$ cat config.mk
export PLATFORM = ihp-sg13g2
export DESIGN_NAME = uart_rx
export DESIGN_NICKNAME = d
export VERILOG_FILES = /design/src/rtl/uart_rx.sv
export SDC_FILE = /design/constraint.sdc
export NUM_CORES = 1
export LEC_CHECK = 0
export ABC_AREA = 1
export BUFFER_PORTS_ARGS = -buffer_cell sg13g2_buf_2
export CAP_MARGIN = 5
export CORE_MARGIN = 20
export CORE_UTILIZATION = 53
export CTS_BUF_LIST = sg13g2_buf_4 sg13g2_buf_8 sg13g2_buf_16
export CTS_CLUSTER_DIAMETER = 120
export DETAILED_ROUTE_END_ITERATION = 7
export PLACE_DENSITY = 0.84
export SYNTH_ARGS = -nofsm -noshare
export SYNTH_HDL_FRONTEND = slang
export SYNTH_SLANG_ARGS = --single-unit
$ cat constraint.sdc
create_clock -name clk -period 1.5 [get_ports clk]
set_input_delay 0.15 -clock clk [delete_from_list [all_inputs] [get_ports clk]]
set_output_delay 0.15 -clock clk [all_outputs]
set_load 0.05 [all_outputs]
$ cat src/rtl/uart_rx.sv
// 8N1 serial receiver with mid-bit sampling and a valid/ready output.
// Flags framing errors (one-cycle pulse) and overruns (sticky).
module uart_rx #(
    parameter int unsigned CLKS_PER_BIT = 5208
) (
    input  logic       clk,
    input  logic       rst,
    input  logic       rx,
    output logic [7:0] data,
    output logic       valid,
    input  logic       ready,
    output logic       busy,
    output logic       frame_err,
    output logic       overrun
);

    localparam logic [15:0] LAST = 16'(CLKS_PER_BIT - 1);
    localparam logic [15:0] HALF = 16'(CLKS_PER_BIT / 2 - 1);

    typedef enum logic [2:0] {
        IDLE,
        START,
        DATA,
        STOP,
        WAIT_IDLE
    } state_t;

    state_t      state;
    state_t      state_n;
    logic        rx_m;
    logic        rx_s;
    logic [15:0] cnt;
    logic [15:0] cnt_n;
    logic [2:0]  idx;
    logic [2:0]  idx_n;
    logic [7:0]  shreg;
    logic [7:0]  shreg_n;
    logic        load;
    logic        load_n;
    logic        ferr_n;

    always_ff @(posedge clk) begin
        if (!rst) begin
            state <= IDLE;
        end else begin
            state <= state_n;
        end
    end

    always_comb begin
        state_n = state;
        cnt_n   = cnt + 16'd1;
        idx_n   = idx;
        shreg_n = shreg;
        load_n  = 1'b0;
        ferr_n  = 1'b0;
        unique case (state)
            IDLE: begin
                cnt_n = '0;
                if (!rx_s) state_n = START;
            end
            START: begin
                if (cnt == HALF) begin
                    cnt_n   = '0;
                    idx_n   = '0;
                    state_n = rx_s ? IDLE : DATA;
                end
            end
            DATA: begin
                if (cnt == LAST) begin
                    cnt_n        = '0;
                    shreg_n[idx] = rx_s;
                    if (idx == 3'd7) state_n = STOP;
                    else             idx_n   = idx + 3'd1;
                end
            end
            STOP: begin
                if (cnt == LAST) begin
                    cnt_n = '0;
                    // Re-arm mid stop bit so a following start edge is caught.
                    if (rx_s) begin
                        state_n = IDLE;
                        load_n  = 1'b1;
                    end else begin
                        state_n = WAIT_IDLE;
                        ferr_n  = 1'b1;
                    end
                end
            end
            WAIT_IDLE: begin
                cnt_n = '0;
                if (rx_s) state_n = IDLE;
            end
            default: begin
                cnt_n   = '0;
                state_n = IDLE;
            end
        endcase
    end

    always_ff @(posedge clk) begin
        if (!rst) begin
            rx_m      <= 1'b1;
            rx_s      <= 1'b1;
            cnt       <= '0;
            idx       <= '0;
            shreg     <= '0;
            load      <= 1'b0;
            frame_err <= 1'b0;
            data      <= '0;
            valid     <= 1'b0;
            overrun   <= 1'b0;
        end else begin
            rx_m      <= rx;
            rx_s      <= rx_m;
            cnt       <= cnt_n;
            idx       <= idx_n;
            shreg     <= shreg_n;
            load      <= load_n;
            frame_err <= ferr_n;
            // A new byte beats a same-edge acceptance of the old one.
            if (load) begin
                data  <= shreg;
                valid <= 1'b1;
                if (valid && !ready) overrun <= 1'b1;
            end else if (valid && ready) begin
                valid <= 1'b0;
            end
        end
    end

    assign busy = (state != IDLE);

endmodule

# --- Word-level counts from Yosys, hierarchy flattened ---
# Cells that the tools add are included.
# W data, S select, Z words.
classes:
  addsub: 2
  n_mul: 0
  n_div: 0
  magnitude_cmp: 2
  n_eq_ne: 14
  n_shift: 0
  n_mux: 23
  n_bitwise: 0
  reduce_logical: 14
ops:
  columns: ["cell", "n"]
  rows:
  - ["$mux W16", 2]
  - ["$pmux W16 S2", 1]
  - ["$mux W3", 10]
  - ["$add A16 B1 Y16 const B", 1]
  - ["$eq A16 B12 Y1 const B", 1]
  - ["$eq A16 B13 Y1 const B", 1]
  - ["$pmux W3 S5", 1]
  - ["$ne A2 B2 Y1 const B", 7]
  - ["$bwmux W8", 1]
  - ["$eq A3 B2 Y1 const B", 2]
  - ["$eq A3 B3 Y1 const B", 2]
  - ["$pmux W3 S2", 1]
  - ["$reduce_and A6 Y1", 1]
  - ["$mux W1", 5]
  - ["$lt A3 B4 Y1 const B", 1]
  - ["$reduce_and A2 Y1", 2]
  - ["$reduce_and A4 Y1", 1]
  - ["$reduce_bool A2 Y1", 2]
  - ["$add A3 B1 Y3 const B", 1]
  - ["$demux W1 S3", 1]
  - ["$eq A3 B1 Y1 const B", 1]
  - ["$ge A3 B1 Y1 const B", 1]
  - ["$logic_and A1 B1 Y1", 3]
  - ["$logic_not A3 Y1", 1]
  - ["5 further kinds", 5]
totals:
  ff_bits: 44
  latchBits: 0
  ramBits: 0
  mem_bits_ro: 0
  wordCells: 66
  memories: 0

# --- Longest topological paths before layout ---
# Gate-level depths: netlist of run 1.
depth:
  word_depth: 5
  depth_mapped: 11
  depth_no_buf: 11

# --- Worst setup path before layout of run 1 ---
# No wires, ideal clock.
synth_timing:
  kind: "flip-flop to flip-flop"
  start: "register cnt[0]"
  end: "register cnt[15]"
  setup_time_ns: 0.119
  arrival_ns: 1.265
  path_slack_ns: 0.116
  stages_incl_launch_ff: 10
  path_buffers: 0
  synth_period_minus_slack_ns: 1.384
  path_cell_list: "dfrbpq_1 nand2_2 nor3_2 nand4_1 nor3_2 nand4_1 nor3_2 nand2_2 nand2b_2 nor2b_2"
synth_between:
  elab_chain_cells: 3
synth_rtl:
  columns: ["item", "line", "rtl"]
  rows:
  - ["from (decl)", "32", "logic [15:0] cnt;"]
  - ["from (signal assigned)", "116", "cnt <= cnt_n;"]
  - ["$add A16 B1 Y16, or another cell as far along", "52", "cnt_n = cnt + 16'd1;"]
  - ["$mux W16, on equally long branches", "63, 70, 78", null]
  - ["$pmux W16 S2 (*)", "57", "unique case (state)"]
# Every way passes the cells marked *; elsewhere a longest branch is shown, timed or not.
# A chain may end at the register's enable or synchronous reset.

# --- Worst setup path after layout of run 1 ---
# Same ends and word-level chain as after synthesis.

==> metrics.md, run 1 <==
| Metric | Value |
|---|---|
| Site Rows | 22 |
| Mapped Area | 3937 µm² |
| Worst-Skew Late Latency | 0.23 ns |
| DR WL/cell | 17.63 µm |
| Final period utilization | 98.19% |
| Status | finished clean |
| Max-fanout violation count | 0 |
| Flop2flop setup slack | 0.03 ns |
| Reg-to-reg critical path endpoint | cnt[15] |
| Fmax | 679.0 MHz |
| Worst-Margin Slew | 0.2679 ns |
| Mapped Avg Cell Area | 15.14 µm² |
| Hold Vio Cnt, Final | 0 |
| Die area | 15,920 µm² |
| Final nets | 347 |
| ANT cells | 0 |
| Clock-pin slew of the registers on the worst-case setup and hold paths | 0.04 ns |
| Tightest Hold Check Type | in2reg |
| CP max FO | 4 |
| Final ANT Viol Nets | 0 |
| Vias in the first global route | 1,879 |
| I/O pin total | 16 |
| Setup TNS | 0 ns |
| Yosys reg bits | 44 |
| Crit end category | flip-flop |
| PortBufs | 15 |
| Fin cells | 345 |
| Commonest cells after routing, fill and taps aside | inv_1, tiehi, dfrbpq_1 |
| DRC viols | 0 |
| Total number of vias | 1,816 |
| CP endpoint | cnt[15] |
| Clock Skews | 0.007947 ns |
| Total wire length | 6.082 mm |
| Clk buf depth | 2 |
| Worst reg2reg path depth | 9 |
| DP HPWL | 4.568 mm |
| Die extent in y | 126.2 µm |
| Area growth, synth to finish | 18.76% |
| Remaining Overflow, GRT | 0 |
| Power consumption | 2.212 mW |
| Cts-stage hold buffer count | 0 |
| Yosys cell types | 24 |
| GR Util All Layers | 5.528% |
| Final setup viols | 0 |
| Tmin final | 1.473 ns |
| Req. time, crit path | 1.61 ns |
| Largest net degree at the start of global routing | 9 |
| Setup CP Type | reg2reg |
| Root Buffer | buf_4 |
| Gate Count Post-Synth | 260 |
| Tapcell Cnt | 0 |
| Cts bufs inserted | 9 |
| Maximum vdd drop | 4.907 mV |
| Hold path start | rx |
| Seq/Total Area, Yosys | 54.75% |
| Routed vias/inst | 5.264 |
| DP Area | 4422 µm² |
| Worst setup path start | cnt[0] |
| Clk sinks | 44 |
| Drt first pass iters | 4 |
| CTS tree | built |
| Iter 0 DRT Violations | 74 |
| Design area | 4676 µm² |
| Area of the core | 7145 µm² |
| # fillers | 375 |
| RSZ-0062 raised after global routing | yes |
| Crit path arrival time | 1.59 ns |
| Share of cells above drive strength 1 | 11.88% |
| Startpoint Class | flip-flop |
| H-tree levels | 3 |
| Die X | 126.2 µm |
| Initial antenna violation count | 0 |
| Leakage power | 169.8 nW |
| Max Slew Vio Count | 0 |
| Max-Cap Viols | 0 |
| Gpl congestion | 0.4791 |
| Relative slew slack | 89.32% |
| Commonest non-fill, non-tap cell in the layout | inv_1 |
| Critical R2R Launch | cnt[0] |
| Cells after DPL | 323 |
| Power density cells | 473.1 nW/µm² |
| Global-route wire length before repair | 9.993 mm |
| Yosys Warn Count | 1 |
| Initial Utilization | 55.10% |
## metal layers
layer,wire length (µm),part of all wire [%],global-route usage (%),vias up
Metal2,3278,54,14.48,776
Metal3,2653,44,8.419,29
Metal4,149,2.4,0,0
Metal5,0,0,0,-
Metal1,-,-,-,1011
## area by class of cell
class,instances,area (µm²),share of cell area (%)
Sequential cell,44,2159,46.18
Multi-Input combinational cell,165,1519,32.48
Tie cell,44,319.3,6.830
Timing Repair Buffer,36,290.3,6.209
Inverter,43,235.9,5.045
Clock buffer,9,130.6,2.794
Clock inverter,4,21.77,0.4657
## critical path: stages (launching register included)
cell and delay (ns):
dfrbpq_2 0.21, nand2_2 0.09, nor3_2 0.15, nand4_1 0.21, nor3_2 0.13, nand4_1 0.18
nor3_2 0.19, nand2_2 0.08, nand2b_2 0.03, nor2b_2 0.09
## stage by stage
stage               utilization (%)  setup WS (ns)  hold slack (ns)
floorplan                         -         0.1159           0.2468
global placement              61.88         0.1217           0.2584
detailed placement            61.88        0.03137           0.2651
CTS                           64.02        0.01431          0.07181
global route                  65.44       -0.09089          0.06296
finish                        65.44        0.02722          0.08006
## where the power goes
part	switching (mW)	internal, mW
combinational	0.0934	0.0366
clock	0.251	0.228
sequential	0.00727	1.60
total	0.351	1.86
## synthesized netlist by cell type
cell	instances	area share [%]
nand2b_1	4	0.92
nand4_1	7	1.9
xor2_1	1	0.37
nor3_1	21	4.8
a221oi_1	1	0.37
buf_1	7	1.3
and2_1	3	0.69
a21oi_1	29	6.7
nand3_1	7	1.6
nand2_1	27	5.0
nor4_1	6	1.7
nor2b_2	1	0.32
and3_1	1	0.32
nor2_1	27	5.0
nand2_2	2	0.55
nor2b_1	5	1.2
nor3_2	3	1.2
tiehi	1	0.18
xnor2_1	2	0.74
a21o_1	2	0.65
inv_1	43	5.9
dfrbpq_1	44	55
nand2b_2	1	0.37
o21ai_1	15	3.5
## worst min path at each step
stage,endpoint,cells after the start
finish,rx_m,2
global route,rx_m,2
CTS,rx_m,2
detailed placement,rx_s,1
global placement,rx_s,1
floorplan,rx_m,1
## state kept, by name, summed over array words and instances, names as in the netlist, 3 cells and up
register  cells
idx           3
shreg         8
data          8
state         3
cnt          16
## what timing repair did
| action | in CTS | in global routing |
|---|---|---|
| endpoints found under the setup margin | 0 | 11 |
| setup buffers | 0 | 9 |
| resized for setup | 0 | 10 |
## kinds of logic (layout without fill, tap and decap cells)
group,count (synthesis),count (layout),share of synthesized area (%)
compound gates,47,47,11.15
buf+inv,50,92,7.235
xor+xnor,3,3,1.106
other cells,1,44,0.1843
simple gates,115,115,25.58
flops,44,44,54.75
(Power assumes the default switching activity.)
==> inputs of run 2 (changes only) <==
--- a/config.mk
+++ b/config.mk
@@ -13,6 +13,7 @@
 export CTS_BUF_LIST = sg13g2_buf_4 sg13g2_buf_8 sg13g2_buf_16
 export CTS_CLUSTER_DIAMETER = 120
 export DETAILED_ROUTE_END_ITERATION = 7
+export MAX_ROUTING_LAYER = Metal4
 export PLACE_DENSITY = 0.84
 export SYNTH_ARGS = -nofsm -noshare
 export SYNTH_HDL_FRONTEND = slang
==> run 2 against run 1 <==
  * Core utilization stayed put
  * Setup slack gained 0.0058 ns
  * Critical path depth unchanged
  * Clock skew about the same
  * Global-route usage rose by 2.2 points
  * Routed wire length stayed put
  * Register-to-register slack hardly changed
==> metrics.md, run 2 (synthesized netlist as in run 1, its figures left out) <==
| Metric | Value |
|---|---|
| CP delay by family, top | simple AND/OR/NAND/NOR gates (unchanged) |
| Fin cells | 345 (unchanged) |
| Iter 0 DRT Violations | 97 (was 74) |
| I/O pin total | 16 (unchanged) |
| Final setup viols | 0 (unchanged) |
| Tightest Hold Check Type | in2reg (unchanged) |
| Tmin final | 1.467 ns (was 1.473 ns) |
| Area of the core | 7145 µm² (unchanged) |
| Final worst slack | 0.03298 ns (was 0.02722 ns) |
| Crit end category | flip-flop (unchanged) |
| Relative slew slack | 89.33% (was 89.32%) |
| Final ANT Viol Nets | 0 (unchanged) |
| Status | finished clean (unchanged) |
| Largest regs | cnt (16), data (8), shreg (8) (unchanged) |
| Flop2flop setup slack | 0.03 ns (about the same) |
| Commonest non-fill, non-tap cell in the layout | inv_1 (unchanged) |
| Area growth, synth to finish | 18.76% (unchanged) |
| WHS Endpoint | rx_m (unchanged) |
| Tapcell Cnt | 0 (unchanged) |
| CP cell instances | nand2_2, nor3_2, nand4_1, nor3_2, nand4_1, nor3_2, nand2_2, nand2b_2, nor2b_2 (unchanged) |
| Worst-Margin Slew | 0.2674 ns (was 0.2679 ns) |
| Max-fanout violation count | 0 (unchanged) |
| GR Util All Layers | 7.732% (was 5.528%) |
| Metal2 Wirelength | 3.300 mm (was 3.278 mm) |
| Site Rows | 22 (unchanged) |
| Max Slew Vio Count | 0 (unchanged) |
| Worst reg2reg path depth | 9 (unchanged) |
| Share of cells above drive strength 1 | 11.88% (unchanged) |
| Die extent in y | 126.2 µm (unchanged) |
| Slowest stage delay, CP | 0.21 ns (about the same) |
| Clock Skews | 0.007806 ns (was 0.007947 ns) |
| Reg-to-reg critical path endpoint | cnt[15] (unchanged) |
| Power consumption | 2.213 mW (was 2.212 mW) |
| Hold Vio Cnt, Final | 0 (unchanged) |
| Clk sinks | 44 (unchanged) |
| Crit path arrival time | 1.58 ns (was 1.59 ns) |
| Initial Utilization | 55.10% (unchanged) |
| Largest net degree at the start of global routing | 9 (unchanged) |
| ANT cells | 0 (unchanged) |
| DRC viols | 0 (unchanged) |
| Worst path bufs/invs | 0 (unchanged) |
| Commonest cells after routing, fill and taps aside | inv_1, tiehi, dfrbpq_1 (unchanged) |
| Die area | 15,920 µm² (unchanged) |
| Setup slack at placement | 0.03137 ns (unchanged) |
| DP HPWL | 4.568 mm (unchanged) |
| Setup CP Type | reg2reg (unchanged) |
| Power density cells | 473.3 nW/µm² (was 473.1 nW/µm²) |
| Final nets | 347 (unchanged) |
| Largest register FFs | 16 (unchanged) |
| Req. time, crit path | 1.61 ns (about the same) |
| Maximum vdd drop | 4.909 mV (was 4.907 mV) |
| Vias in the first global route | 1,879 (unchanged) |
| Fmax | 681.7 MHz (was 679.0 MHz) |
| CTS tree | built (unchanged) |
| CP dominant cell by count | nor3_2 (unchanged) |
| Worst-Skew Late Latency | 0.23 ns (about the same) |
| Clock-pin slew of the registers on the worst-case setup and hold paths | 0.04 ns (about the same) |
| Setup TNS | 0 ns (unchanged) |
| Global-route wire length before repair | 10.04 mm (was 9.993 mm) |
| Cts-stage hold buffer count | 0 (unchanged) |
| Clk buf depth | 2 (unchanged) |
| Initial antenna violation count | 0 (unchanged) |
| Max-Cap Viols | 0 (unchanged) |
| Critical R2R Launch | cnt[0] (unchanged) |
| Gpl congestion | 0.5884 (was 0.4791) |
| Total number of vias | 1,831 (was 1,816) |
| Final Util | 65.44% (unchanged) |
| Cts bufs inserted | 9 (unchanged) |
| Total wire length | 6.082 mm (unchanged) |
| DR WL/cell | 17.63 µm (unchanged) |
| RSZ-0062 raised after global routing | yes (unchanged) |
| Metal4 wire len | 136 µm (was 149 µm) |
| CP max-delay cell | dfrbpq_2 (unchanged) |
| Metal3 Wirelength | 2.645 mm (was 2.653 mm) |
| Top layer in use | Metal4 (unchanged) |
| Worst Hold Depth | 2 (unchanged) |
| PortBufs | 15 (unchanged) |
| Startpoint Class | flip-flop (unchanged) |
| Final period utilization | 97.80% (was 98.19%) |
| H-tree levels | 3 (unchanged) |
| Root Buffer | buf_4 (unchanged) |
| Remaining Overflow, GRT | 0 (unchanged) |
| Cells after DPL | 323 (unchanged) |
| Drt first pass iters | 4 (unchanged) |
| Hold path start | rx (unchanged) |
| Leakage power | 169.8 nW (unchanged) |
| Worst setup path start | cnt[0] (unchanged) |
| CP max FO | 4 (unchanged) |
| Die X | 126.2 µm (unchanged) |
| Routed vias/inst | 5.307 (was 5.264) |
| Biggest register | cnt (unchanged) |
[run 2: cell counts in the layout (fill, tap and decap cells not counted)]
No cell type changed its count.
[run 2: layout make-up]
class | count | area (µm²)
Clock buffer | 9 | 130.6
Clock inverter | 4 | 21.77
Fill cell | 375 | 2469
Inverter | 43 | 235.9
Multi-Input combinational cell | 165 | 1519
Sequential cell | 44 | 2159
Tie cell | 44 | 319.3
Timing Repair Buffer | 36 | 290.3
[run 2: worst max-delay path by stage]
| stage | to | slack [ns] | cells after the start |
|---|---|---|---|
| after detailed placement | state[0] | 0.03 | 10 |
| after floorplan | cnt[15] | 0.12 | 9 |
| after global placement | cnt[15] | 0.12 | 9 |
| after CTS | state[0] | 0.01 | 10 |
| after global routing | cnt[14] | -0.09 | 8 |
| final | cnt[15] | 0.03 | 9 |
[run 2: stage by stage]
step                      area [µm²]  hold slack, ns
after floorplan                 4249          0.2468
after global placement          4422          0.2584
after detailed placement        4422          0.2651
after CTS                       4574         0.07181
after global routing            4676         0.06111
final                           4676         0.07943
[run 2: where the power goes]
part           switching [mW]  total [mW]  internal (mW)
logic                  0.0936       0.130         0.0366
clock network           0.252       0.480          0.228
registers             0.00723        1.60           1.60
[run 2: timing repair]
item	4_1_cts	5_1_grt
gates resized for setup	0	10
setup buffers	0	9
endpoints found under the setup margin	0	11
[run 2: per-layer routing]
metal	up-vias	GRT usage [%]
Metal1	1011	-
Metal2	794	14.54
Metal3	26	8.419
Metal4	0	0
Metal5	-	-
==> inputs of run 3 (changes only) <==
--- a/config.mk
+++ b/config.mk
@@ -9,12 +9,11 @@
 export BUFFER_PORTS_ARGS = -buffer_cell sg13g2_buf_2
 export CAP_MARGIN = 5
 export CORE_MARGIN = 20
-export CORE_UTILIZATION = 53
+export CORE_UTILIZATION = 40
 export CTS_BUF_LIST = sg13g2_buf_4 sg13g2_buf_8 sg13g2_buf_16
 export CTS_CLUSTER_DIAMETER = 120
 export DETAILED_ROUTE_END_ITERATION = 7
-export MAX_ROUTING_LAYER = Metal4
-export PLACE_DENSITY = 0.84
+export PLACE_DENSITY = 0.67
 export SYNTH_ARGS = -nofsm -noshare
 export SYNTH_HDL_FRONTEND = slang
 export SYNTH_SLANG_ARGS = --single-unit
==> run 3 against run 2 <==
  * Design area fell by 0.19%
  * Hold slack got worse by 0.0026 ns
  * Register-to-register slack gained 0.04 ns
  * Clock skew rose by 0.00060 ns
  * Count of clock-buffer cells in the layout unchanged
  * First-iteration DRC count fell by 10%
  * Core utilization shrank 15 points
  * Critical path type unchanged
  * Largest power group unchanged
==> metrics.md, run 3 (synthesized netlist as in run 1, its figures left out) <==
| Metric | Value |
|---|---|
| Largest net degree at the start of global routing | 9 (unchanged) |
| GR Util All Layers | 4.462% (was 7.732%) |
| CP dominant cell by count | nor3_2 (unchanged) |
| Drt first pass iters | 4 (unchanged) |
| Tapcell Cnt | 0 (unchanged) |
| Tmin final | 1.430 ns (was 1.467 ns) |
| RSZ-0062 raised after global routing | yes (unchanged) |
| Total number of vias | 1,837 (was 1,831) |
| Setup slack at placement | 0.08260 ns (was 0.03137 ns) |
| Slowest stage delay, CP | 0.21 ns (about the same) |
| Status | finished clean (unchanged) |
| Worst-Skew Late Latency | 0.24 ns (was 0.23 ns) |
| Final period utilization | 95.34% (was 97.80%) |
| Clock-pin slew of the registers on the worst-case setup and hold paths | 0.04 ns (about the same) |
| Fin cells | 346 (was 345) |
| Maximum vdd drop | 3.858 mV (was 4.909 mV) |
| Flop2flop setup slack | 0.07 ns (was 0.03 ns) |
| Root Buffer | buf_4 (unchanged) |
| Max-Cap Viols | 0 (unchanged) |
| Crit end category | flip-flop (unchanged) |
| DRC viols | 0 (unchanged) |
| ANT cells | 0 (unchanged) |
| CTS tree | built (unchanged) |
| Relative slew slack | 90.45% (was 89.33%) |
| Commonest cells after routing, fill and taps aside | inv_1, tiehi, dfrbpq_1 (unchanged) |
| CP cell instances | nand2_2, nor3_2, nand4_1, nor3_2, nand4_1, nor3_2, nand2_2, nand2b_2, nor2b_2 (unchanged) |
| Final setup viols | 0 (unchanged) |
| Remaining Overflow, GRT | 0 (unchanged) |
| Tightest Hold Check Type | in2reg (unchanged) |
| Metal2 Wirelength | 2.883 mm (was 3.300 mm) |
| Clk sinks | 44 (unchanged) |
| Metal4 wire len | 106 µm (was 136 µm) |
| Worst-Margin Slew | 0.2395 ns (was 0.2674 ns) |
| Clk buf depth | 2 (unchanged) |
| Cts bufs inserted | 9 (unchanged) |
| Worst Hold Depth | 2 (unchanged) |
| WHS Endpoint | rx_m (unchanged) |
| Largest regs | cnt (16), data (8), shreg (8) (unchanged) |
| Total wire length | 5.840 mm (was 6.082 mm) |
| Initial Utilization | 42.14% (was 55.10%) |
| Reg-to-reg critical path endpoint | cnt[15] (unchanged) |
| Crit path arrival time | 1.54 ns (was 1.58 ns) |
| Final worst slack | 0.06986 ns (was 0.03298 ns) |
| Worst reg2reg path depth | 9 (unchanged) |
| Gpl congestion | 0.4790 (was 0.5884) |
| Clock Skews | 0.008406 ns (was 0.007806 ns) |
| Iter 0 DRT Violations | 87 (was 97) |
| Cells after DPL | 323 (unchanged) |
| Commonest non-fill, non-tap cell in the layout | inv_1 (unchanged) |
| Max-fanout violation count | 0 (unchanged) |
| Final ANT Viol Nets | 0 (unchanged) |
| Die extent in y | 139.2 µm (was 126.2 µm) |
| Startpoint Class | flip-flop (unchanged) |
| Vias in the first global route | 1,824 (was 1,879) |
| DR WL/cell | 16.88 µm (was 17.63 µm) |
| DP HPWL | 4.420 mm (was 4.568 mm) |
| Max Slew Vio Count | 0 (unchanged) |
| Power density cells | 475.4 nW/µm² (was 473.3 nW/µm²) |
| Worst path bufs/invs | 0 (unchanged) |
| Req. time, crit path | 1.61 ns (about the same) |
| PortBufs | 15 (unchanged) |
| Metal3 Wirelength | 2.850 mm (was 2.645 mm) |
| Routed vias/inst | 5.309 (was 5.307) |
| Initial antenna violation count | 0 (unchanged) |
| Final Util | 49.94% (was 65.44%) |
| Setup CP Type | reg2reg (unchanged) |
| Global-route wire length before repair | 9.720 mm (was 10.04 mm) |
| Die area | 19,380 µm² (was 15,920 µm²) |
| CP delay by family, top | simple AND/OR/NAND/NOR gates (unchanged) |
| Setup TNS | 0 ns (unchanged) |
| Area of the core | 9344 µm² (was 7145 µm²) |
| Fmax | 699.2 MHz (was 681.7 MHz) |
| Hold path start | rx (unchanged) |
| CP max-delay cell | nand4_1 (was dfrbpq_2) |
| Critical R2R Launch | cnt[0] (unchanged) |
| Largest register FFs | 16 (unchanged) |
| CP max FO | 4 (unchanged) |
| Final nets | 348 (was 347) |
| I/O pin total | 16 (unchanged) |
| H-tree levels | 3 (unchanged) |
| Die X | 139.2 µm (was 126.2 µm) |
| Share of cells above drive strength 1 | 10.69% (was 11.88%) |
| Area growth, synth to finish | 18.53% (was 18.76%) |
| Leakage power | 308.1 nW (was 169.8 nW) |
| Site Rows | 25 (was 22) |
| # fillers | 544 (was 375) |
| Cts-stage hold buffer count | 0 (unchanged) |
| Hold Vio Cnt, Final | 0 (unchanged) |
| Biggest register | cnt (unchanged) |
## run 3: timing repair
action,in CTS,in global routing
hold endpoints to repair,0,0
resized for setup,0,6
setup buffers,0,11
endpoints found under the setup margin,0,14
## run 3: where the power goes
part           internal [mW]  switching (mW)  total, mW
sequential              1.60         0.00655       1.60
combinational         0.0350          0.0894      0.124
clock                  0.228           0.263      0.492
total                   1.86           0.359       2.22
## run 3: worst max-delay path by stage
stage	start	depth (start not counted)	endpoint
global placement	cnt[3]	9	cnt[15]
global route	cnt[0]	9	cnt[15]
finish	cnt[0]	9	cnt[15]
detailed placement	cnt[0]	9	cnt[15]
floorplan	cnt[0]	9	cnt[15]
CTS	cnt[0]	9	cnt[15]
## run 3: final cells by class
cell class / instances / area (µm²) / area share, %
timing repair buffer: 37 / 295.7 / 6.337
clock inverter: 4 / 21.77 / 0.4666
clock buffer: 9 / 130.6 / 2.799
tie: 44 / 319.3 / 6.843
multi-input combinational: 165 / 1504 / 32.23
sequential: 44 / 2161 / 46.31
inverter: 43 / 234.1 / 5.016
## run 3: worst register-to-register path, delay by kind of cell (launching register included)
| kind | cells | stage delay, ns |
|---|---|---|
| flops | 1 | 0.19 |
| simple gates | 9 | 1.12 |
## run 3: routing by layer
layer | vias up | part of all wire [%] | global-route usage [%]
Metal3 | 15 | 49 | 7.790
Metal2 | 802 | 49 | 10.34
Metal4 | 0 | 1.8 | 0
Metal5 | - | 0 | 0
Metal1 | 1020 | - | -
## run 3: through the flow
| stage | hold slack, ns | power [mW] | cell area, µm² |
|---|---|---|---|
| floorplan | 0.2468 | 1.709 | 4249 |
| global placement | 0.2548 | 1.737 | 4422 |
| detailed placement | 0.2577 | 1.737 | 4422 |
| CTS | 0.06355 | 2.230 | 4574 |
| global route | 0.05760 | 2.292 | 4667 |
| finish | 0.07684 | 2.218 | 4667 |
